**config.mk**
```make
export PLATFORM = ihp-sg13g2
export DESIGN_NAME = seq_detector_param
export DESIGN_NICKNAME = d
export VERILOG_FILES = /design/src/rtl/seq_detector_param.sv
export SDC_FILE = /design/constraint.sdc
export NUM_CORES = 1
export LEC_CHECK = 0
export ABC_AREA = 1
export ABC_CLOCK_PERIOD_IN_PS = 1500
export BUFFER_PORTS_ARGS = -buffer_cell sg13g2_buf_2
export CORE_AREA = 20 20 83 86
export CTS_CLUSTER_SIZE = 5
export DETAILED_ROUTE_END_ITERATION = 6
export DIE_AREA = 0 0 103 106
export SLEW_MARGIN = 20
export SYNTH_ARGS = -nofsm -noshare
export SYNTH_HDL_FRONTEND = slang
export SYNTH_SLANG_ARGS = --single-unit
```
**constraint.sdc**
```tcl
create_clock -name clk -period 1.5 [get_ports clk]
set_input_delay 0.225 -clock clk [delete_from_list [all_inputs] [get_ports clk]]
set_output_delay 0.225 -clock clk [all_outputs]
set_load 0.05 [all_outputs]
```
**src/rtl/seq_detector_param.sv**
```systemverilog
// seq_detector_param: runtime-loadable serial pattern detector with Mealy (z) and registered (z_q) match flags.
// Define SEQDET_MATCH_COUNT_EN to add the saturating match_cnt output.
module seq_detector_param #(
    parameter int                   PATTERN_W = 4,
    parameter logic [PATTERN_W-1:0] PAT_RESET = 4'b1010,
    parameter int                   CNT_W     = 8
) (
    input  logic                 clk,
    input  logic                 reset,
    input  logic                 x,
    input  logic                 in_valid,
    input  logic                 overlap,
    input  logic                 load,
    input  logic [PATTERN_W-1:0] pattern_in,
    output logic                 z,
    output logic                 z_q
`ifdef SEQDET_MATCH_COUNT_EN
    ,
    output logic [CNT_W-1:0]     match_cnt
`endif
);
    localparam int FW = $clog2(PATTERN_W + 1);

    if (PATTERN_W < 2 || PATTERN_W > 32 || CNT_W < 1) begin : g_bad_param
        $error("seq_detector_param: PATTERN_W must be 2..32 and CNT_W >= 1");
    end

    logic [PATTERN_W-1:0] pat_reg;
    // Only the newest PATTERN_W-1 bits can ever take part in a match.
    logic [PATTERN_W-2:0] hist;
    logic [FW-1:0]        fill;
    logic [PATTERN_W-1:0] win;
    logic                 accept;
    logic                 hit;

    always_comb begin
        win    = {hist, x};
        accept = in_valid & ~load;
        hit    = accept & (fill >= FW'(PATTERN_W - 1)) & (win == pat_reg);
        z      = hit;
    end

    always_ff @(posedge clk or posedge reset) begin
        if (reset) begin
            pat_reg <= PAT_RESET;
            hist    <= '0;
            fill    <= '0;
            z_q     <= 1'b0;
        end else begin
            z_q <= hit;
            if (load) begin
                pat_reg <= pattern_in;
                hist    <= '0;
                fill    <= '0;
            end else if (in_valid) begin
                if (hit && !overlap) begin
                    hist <= '0;
                    fill <= '0;
                end else begin
                    hist <= win[PATTERN_W-2:0];
                    fill <= (fill == FW'(PATTERN_W)) ? fill : fill + FW'(1);
                end
            end
        end
    end

`ifdef SEQDET_MATCH_COUNT_EN
    always_ff @(posedge clk or posedge reset) begin
        if (reset)
            match_cnt <= '0;
        else if (load)
            match_cnt <= '0;
        else if (hit && match_cnt != '1)
            match_cnt <= match_cnt + CNT_W'(1);
    end
`endif

endmodule

```
==> out/metrics.csv, run 1 <==
metric,value,unit
status,finished clean,
vias in the first global route,466,
largest net degree at the start of global routing,9,
post-cts resize count,0,
sw frac,18.17,%
Hold Crit Start,pattern_in[3],
Cells after Synth,73,
synthesized cell area,1058,µm²
switching power of the nets,109.8,µW
fin crit share,75.42,%
pwr dens,504.3,nW/µm²
# setup viols final,0,
Initial Util,28.03,%
Syn. warnings,1,
Hold Path End,pat_reg[3]$_DFFE_PP1P_,
CTS Hold Bufs,0,
"Reg clk slew, reported paths",0.07,ns
Tap Count,0,
area of the multi-input gates,446.3,µm²
max reg flops,4,
FF-to-FF setup slack,0.51,ns
die width,103,µm
Synth area leaders,"dfrbpq_1 (51%), nand2_1 (12%), nor2_1 (7.5%)",
Slowest cell on crit path,dfrbpq_1,
Die Span Y,106,µm
Seq cells post-synth,11,
drt drc,0,
clock latency on the worst-skew pair,0.17,ns
"Seq/Total Area, Yosys",50.94,%
Placer Congestion,0.4698,
Final Util,31.73,%
internal power,494.0,µW
Buffers on Ports,11,
synth-to-layout area growth,13.21,%
Post-DRT Antenna Nets,0,
Worst Tran Pin Value,0.2065,ns
Setup WS pre-CTS,0.3975,ns
Clock Skew,0.006817,ns
clk buf depth,2,
WL final,1680,µm
Crit path max-delay family,simple AND/OR/NAND/NOR gates,
most frequent cell after synthesis,nand2_1,
Hold WS,0.1877,ns
CP startpoint kind,flop,
CTS Buf Count,3,
Commonest cells post-synth,"nand2_1 (17), dfrbpq_1 (11), nor2_1 (11), inv_1 (10)",
setup TNS,0,ns
"most used cell, CP",nand2_1,
CTS tree,done,
CP Max Fanout,5,
Clk pwr share,16.7,%
HPWL after DPL,1388,µm
crit path buf inv count,1,
WP data required,1.27,ns
DR vias/cell,5.236,
die area,10920,µm²
global route total overflow,0,
Mapped Avg Cell Area,14.49,µm²
clock sinks,11,
Core Region,3774,µm²
total number of vias,466,
Reg area,538.9,µm²
relative slew slack,91.77,%
initial antenna violation count,0,
post-CTS setup buffer count,0,
Final Max Tran Viols,0,
FMAX,884.0,MHz
first-pass GRT wire length,2829,µm
r2r endpoint,fill[2]$_DFFE_PP0P_,
number of fill cells,248,
crit-path max cell delay,0.24,ns
Top-Level Pins,12,
"area leader, netlist",dfrbpq_1,
"Design Area, Final",1198,µm²
top cell type's share of synthesized area,50.94,%
Core Rows,16,
crit path kind,reg -> out,
pins over their fanout limit,0,
wire length per cell,18.88,µm
CTS root buffer,buf_2,
Yosys cell types,14,
Final Net Count,100,
R2R depth,9,
class of the worst hold path,in -> reg,
Ant. Diodes,0,
Iter 0 DRT Violations,17,
static leakage,166.4,nW
crit end category,output port,
r2r startpoint,fill[0]$_DFFE_PP0P_,
unrepaired setup endpoints after global routing,no,
share of post-route cells with drive strength above 1,22.47,%
GRT Total Usage,2.350,%
Setup crit start,fill[0]$_DFFE_PP0P_,
htree depth,1,
Tmin final,1.131,ns
syn nets,83,
Max-Cap Viols,0,
critical path arrival,0.91,ns
Seq pwr share,72.2,%
Comb power frac,11.1,%
maximum vdd drop,2.438,mV
ys flop type,dfrbpq_1,
DP Area,1165,µm²
Final Hold Viols,0,
CP cell instances,nand2_1 > nand2_1 > nand2_2 > nor2_2 > and2_1 > buf_2,
Hold Path Depth,2,
post-route setup slack,0.3688,ns
DR pass1 iterations,3,
[power by group through the flow]
stage                     sequential, mW  combinational, mW  clock (mW)
final                              0.436             0.0670       0.101
after floorplan                    0.440             0.0467           0
after detailed placement           0.443             0.0671           0
after global routing               0.437             0.0767       0.119
after CTS                          0.436             0.0680       0.105
after global placement             0.442             0.0657           0
[layout by cell type, fill, tap and decap left out]
master and instances:
xnor2_1 3, buf_1 1, nor2_1 11, nand3_1 5, nor2_2 2, a21oi_1 2
nand2_1 17, and2_1 1, mux2_1 1, inv_8 1, dfrbpq_1 11, nor3_1 1
nand2_2 3, buf_2 14, inv_1 11, o21ai_1 5
[worst max-delay path by stage]
stage / slack (ns) / endpoint / cells past startpoint
after floorplan: 0.61 / z / 5
after global placement: 0.42 / fill[1]$_DFFE_PP0P_ / 11
after detailed placement: 0.40 / fill[2]$_DFFE_PP0P_ / 11
after CTS: 0.34 / z / 6
after global routing: 0.29 / z / 6
final: 0.37 / z / 6
[per-layer routing]
layer	wire length, µm	GRT usage, %
Metal2	1012	6.483
Metal3	637	3.390
Metal4	30	0
Metal5	0	0
[metrics by stage]
| stage | power [mW] | std cells |
|---|---|---|
| 2_1_floorplan | 0.4864 | 73 |
| 3_3_place_gp | 0.5078 | 85 |
| 3_5_place_dp | 0.5103 | 85 |
| 4_1_cts | 0.6086 | 89 |
| 5_1_grt | 0.6329 | 89 |
| 6_report | 0.6040 | 89 |
[area by class of cell]
class / instances / area share [%]
Sequential cell: 11 / 45.00
Multi-Input combinational cell: 51 / 37.27
Timing Repair Buffer: 12 / 8.939
Inverter: 11 / 6.061
Clock buffer: 3 / 2.273
Clock inverter: 1 / 0.4545
[kinds of logic after synthesis]
family | synth area share (%)
AO/OA/AOI/OAI | 6.003
XOR/XNOR | 4.117
buffers and inverters | 6.861
flip-flops | 50.94
multiplexers | 1.715
AND/OR/NAND/NOR | 30.36
Note: power is estimated with default switching activity, not from simulation.
==> run 2, diff against run 1 <==
--- a/config.mk
+++ b/config.mk
@@ -6,7 +6,7 @@
 export NUM_CORES = 1
 export LEC_CHECK = 0
 export ABC_AREA = 1
-export ABC_CLOCK_PERIOD_IN_PS = 1500
+export ABC_CLOCK_PERIOD_IN_PS = 1200
 export BUFFER_PORTS_ARGS = -buffer_cell sg13g2_buf_2
 export CORE_AREA = 20 20 83 86
 export CTS_CLUSTER_SIZE = 5
==> constraint.sdc (replaced) <==
create_clock -name clk -period 1.2 [get_ports clk]
set_input_delay 0.18 -clock clk [delete_from_list [all_inputs] [get_ports clk]]
set_output_delay 0.18 -clock clk [all_outputs]
set_load 0.05 [all_outputs]
==> out/metrics.csv, run 2 (same netlist as run 1, synthesis figures left out) <==
metric,value,unit
status,finished clean,
CP Max Fanout,4,
CTS Buf Count,3,
Top-Level Pins,12,
CP startpoint kind,flop,
Metal4 WL,0,µm
R2R depth,9,
Tap Count,0,
Worst Tran Pin Value,0.2066,ns
vias in the first global route,496,
FF-to-FF setup slack,0.18,ns
Final Net Count,100,
global route total overflow,0,
initial antenna violation count,0,
WP data required,1.02,ns
Core Region,3774,µm²
GRT Total Usage,2.341,%
drt drc,0,
Tmin final,1.099,ns
unrepaired setup endpoints after global routing,no,
"most common cell after layout, fill and taps aside",nand2_1,
htree depth,1,
crit path kind,reg -> out,
crit end category,output port,
die area,10920,µm²
Initial Util,28.03,%
share of post-route cells with drive strength above 1,23.60,%
Total Power,757.6,µW
pins over their fanout limit,0,
r2r endpoint,fill[0]$_DFFE_PP0P_,
# setup viols final,0,
Metal3 wire len,730,µm
Post-DRT Antenna Nets,0,
r2r startpoint,fill[1]$_DFFE_PP0P_,
pwr dens,631.7,nW/µm²
critical path arrival,0.92,ns
area of the multi-input gates,446.3,µm²
clk buf depth,2,
fin crit share,91.62,%
Placer Congestion,0.4699,
Ant. Diodes,0,
Final Max Tran Viols,0,
wire length per cell,18.92,µm
Reg area,540.7,µm²
maximum vdd drop,2.182,mV
Iter 0 DRT Violations,21,
FMAX,909.5,MHz
CTS root buffer,buf_2,
most frequent cells in the layout,"nand2_1 (17), buf_2 (14), nor2_1 (11), inv_1 (11), dfrbpq_1 (10)",
first-pass GRT wire length,2772,µm
synth-to-layout area growth,13.38,%
WL Metal2,953,µm
Clock Skew,0.003981,ns
Final Hold Viols,0,
static leakage,164.1,nW
clock sinks,11,
HPWL after DPL,1417,µm
Setup crit start,fill[1]$_DFFE_PP0P_,
total number of vias,462,
die width,103,µm
DP Area,1165,µm²
number of fill cells,261,
clock latency on the worst-skew pair,0.16,ns
class of the worst hold path,in -> reg,
relative slew slack,91.76,%
Hold Path Depth,2,
post-CTS setup buffer count,0,
max reg flops,4,
Core Rows,16,
Setup crit end,z,
WL final,1684,µm
CTS tree,done,
Max-Cap Viols,0,
Hold Crit Start,pattern_in[3],
DR pass1 iterations,2,
DR vias/cell,5.191,
largest net degree at the start of global routing,9,
setup TNS,0,ns
Die Span Y,106,µm
"Reg clk slew, reported paths",0.07,ns
"Design Area, Final",1199,µm²
Buffers on Ports,11,
-- run 2: cell count changes in the layout (fill, tap and decap cells not counted) --
cell,before,now
dfrbpq_1,11,10
dfrbpq_2,0,1
-- run 2: metal layers --
metal	part of all wire, %	global-route usage (%)
Metal2	57	5.793
Metal3	43	3.851
Metal4	0	0
Metal5	0	0
-- run 2: cell type report --
type | instances | share of cell area [%]
clock buffer | 3 | 2.269
clock inverter | 1 | 0.4539
inverter | 11 | 6.051
multi-input combinational | 51 | 37.22
sequential | 11 | 45.08
timing repair buffer | 12 | 8.926
-- run 2: critical path, stage by stage (launching register included) --
cell and delay [ns]:
dfrbpq_1 0.23, nand2_1 0.10, nand2_1 0.06, nand2_2 0.05, nor2_2 0.07, and2_1 0.10
buf_2 0.15
-- run 2: what timing repair did --
action / 4_1_cts / 5_1_grt
resized for setup: 0 / 1
hold buffers: 0 / 0
endpoints found under the setup margin: 0 / 1
-- run 2: through the flow --
| step | setup slack (ns) | std cells | utilization, % | hold WS [ns] |
|---|---|---|---|---|
| global placement | 0.1507 | 85 | 30.87 | 0.2857 |
| CTS | 0.08194 | 89 | 31.73 | 0.1468 |
| detailed placement | 0.1199 | 85 | 30.87 | 0.2895 |
| floorplan | 0.3213 | 73 | - | 0.2519 |
| finish | 0.1005 | 89 | 31.78 | 0.1490 |
| global route | 0.005326 | 89 | 31.78 | 0.1461 |
-- run 2: worst min-delay path by stage --
stage | end
finish | pat_reg[3]$_DFFE_PP1P_
global placement | fill[2]$_DFFE_PP0P_
detailed placement | fill[2]$_DFFE_PP0P_
global route | pat_reg[1]$_DFFE_PP1P_
CTS | pat_reg[3]$_DFFE_PP1P_
floorplan | pat_reg[1]$_DFFE_PP1P_
-- run 2: power by group --
group / total [mW] / internal (mW) / switching [mW]
clock: 0.127 / 0.0524 / 0.0748
combinational: 0.0834 / 0.0372 / 0.0463
sequential: 0.547 / 0.529 / 0.0177
==> run 3, diff against run 2 <==
--- a/config.mk
+++ b/config.mk
@@ -7,11 +7,11 @@
 export LEC_CHECK = 0
 export ABC_AREA = 1
 export ABC_CLOCK_PERIOD_IN_PS = 1200
-export BUFFER_PORTS_ARGS = -buffer_cell sg13g2_buf_2
 export CORE_AREA = 20 20 83 86
 export CTS_CLUSTER_SIZE = 5
 export DETAILED_ROUTE_END_ITERATION = 6
 export DIE_AREA = 0 0 103 106
+export DONT_BUFFER_PORTS = 1
 export SLEW_MARGIN = 20
 export SYNTH_ARGS = -nofsm -noshare
 export SYNTH_HDL_FRONTEND = slang
==> out/metrics.csv, run 3 (same netlist as run 1, synthesis figures left out) <==
metric,value,unit
status,finished clean,
crit-path max cell delay,0.24,ns
Max-Cap Viols,0,
switching power of the nets,131.7,µW
Clock Skew,0.001100,ns
die area,10920,µm²
clock latency on the worst-skew pair,0.16,ns
Tmin final,1.090,ns
pins over their fanout limit,0,
crit end category,output port,
vias in the first global route,448,
Iter 0 DRT Violations,36,
wire length per cell,20.85,µm
most frequent cells in the layout,"nand2_1 (17), nor2_1 (11), inv_1 (11), dfrbpq_1 (11)",
CTS Buf Count,3,
Slowest cell on crit path,dfrbpq_1,
WL final,1626,µm
largest net degree at the start of global routing,9,
CTS tree,done,
Tap Count,0,
HPWL after DPL,1365,µm
Setup crit start,fill[0]$_DFFE_PP0P_,
synth-to-layout area growth,3.773,%
htree depth,1,
Setup crit end,z,
CP startpoint kind,flop,
r2r startpoint,fill[0]$_DFFE_PP0P_,
max reg flops,4,
CP Max Fanout,5,
Final Max Tran Viols,0,
Initial Util,28.03,%
Metal4 WL,32,µm
WP depth,5,
Crit path max-delay family,simple AND/OR/NAND/NOR gates,
Post-DRT Antenna Nets,0,
Hold WS,0.08381,ns
Placer Congestion,0.4668,
# setup viols final,0,
post-CTS setup buffer count,0,
relative slew slack,90.72,%
Final Hold Viols,0,
r2r endpoint,fill[0]$_DFFE_PP0P_,
post-cts resize count,0,
fin crit share,90.82,%
Clk pwr share,17.2,%
Ant. Diodes,0,
global route total overflow,0,
crit path kind,reg -> out,
Final Util,29.09,%
initial antenna violation count,0,
WL Metal2,914,µm
"most used cell, CP",nand2_1,
setup TNS,0,ns
R2R depth,9,
Metal3 wire len,679,µm
critical path arrival,0.91,ns
crit path buf inv count,0,
Buffers on Ports,0,
CTS Hold Bufs,0,
Core Region,3774,µm²
GRT Total Usage,2.264,%
internal power,609.7,µW
"most common cell after layout, fill and taps aside",nand2_1,
CTS root buffer,buf_2,
class of the worst hold path,in -> reg,
drt drc,0,
CP cell instances,nand2_1 > nand2_1 > nand2_2 > nor2_2 > and2_1,
FF-to-FF setup slack,0.20,ns
Die Span Y,106,µm
Seq pwr share,73.5,%
Core Rows,16,
total number of vias,429,
DR vias/cell,5.500,
"Reg clk slew, reported paths",0.06,ns
static leakage,169.5,nW
Worst Tran Pin Value,0.2327,ns
FMAX,917.6,MHz
share of post-route cells with drive strength above 1,11.54,%
maximum vdd drop,3.619,mV
Final Net Count,89,
WP data required,1.02,ns
die width,103,µm
sw frac,17.76,%
unrepaired setup endpoints after global routing,no,
clk buf depth,2,
clock sinks,11,
pwr dens,675.6,nW/µm²
first-pass GRT wire length,2728,µm
DR pass1 iterations,3,
Top-Level Pins,12,
Comb power frac,9.3,%
-- run 3: worst min-delay path by stage --
stage                  start                      to  slack [ns]  cells after the start
2_1_floorplan           load  pat_reg[1]$_DFFE_PP1P_        0.25                      1
3_3_place_gp            load  pat_reg[3]$_DFFE_PP1P_        0.26                      1
3_5_place_dp            load  pat_reg[1]$_DFFE_PP1P_        0.26                      1
4_1_cts                 load  pat_reg[1]$_DFFE_PP1P_        0.08                      1
5_1_grt        pattern_in[3]  pat_reg[3]$_DFFE_PP1P_        0.08                      1
6_report                load  pat_reg[3]$_DFFE_PP1P_        0.08                      1
-- run 3: power groups by stage --
stage | logic (mW) | registers, mW | clock network (mW)
CTS | 0.0693 | 0.545 | 0.134
global placement | 0.0678 | 0.554 | 0
detailed placement | 0.0692 | 0.555 | 0
finish | 0.0689 | 0.545 | 0.127
floorplan | 0.0584 | 0.550 | 0
global route | 0.0797 | 0.547 | 0.143
-- run 3: through the flow --
| stage | setup slack [ns] | std cells | total power [mW] | area, µm² |
|---|---|---|---|---|
| CTS | 0.08765 | 78 | 0.7489 | 1098 |
| floorplan | 0.3213 | 73 | 0.6081 | 1058 |
| finish | 0.1102 | 78 | 0.7416 | 1098 |
| global placement | 0.2326 | 74 | 0.6214 | 1065 |
| detailed placement | 0.2150 | 74 | 0.6239 | 1065 |
| global route | 0.04619 | 78 | 0.7700 | 1098 |
-- run 3: layout make-up --
class                           count  area (µm²)
Clock inverter                      1       5.443
Clock buffer                        3       27.22
Timing Repair Buffer                1       7.258
Fill cell                         262        2676
Inverter                           11       72.58
Multi-Input combinational cell     51       446.3
Sequential cell                    11       538.9
-- run 3: routing by layer --
metal / share of wire, % / up-vias / GRT usage (%)
Metal2: 56 / 179 / 6.437
Metal4: 2.0 / 0 / 0
Metal1: - / 244 / -
Metal3: 42 / 6 / 3.127
Metal5: 0 / - / 0
-- run 3: worst reg2reg max path, stage by stage (launching register included) --
cell and delay, ns:
dfrbpq_1 0.24, nand2_1 0.10, nand2_1 0.06, nand2_2 0.05, nor2_2 0.06, nand3_1 0.09
nand3_1 0.11, nand2_2 0.08, nand2_1 0.04, nand2_1 0.06
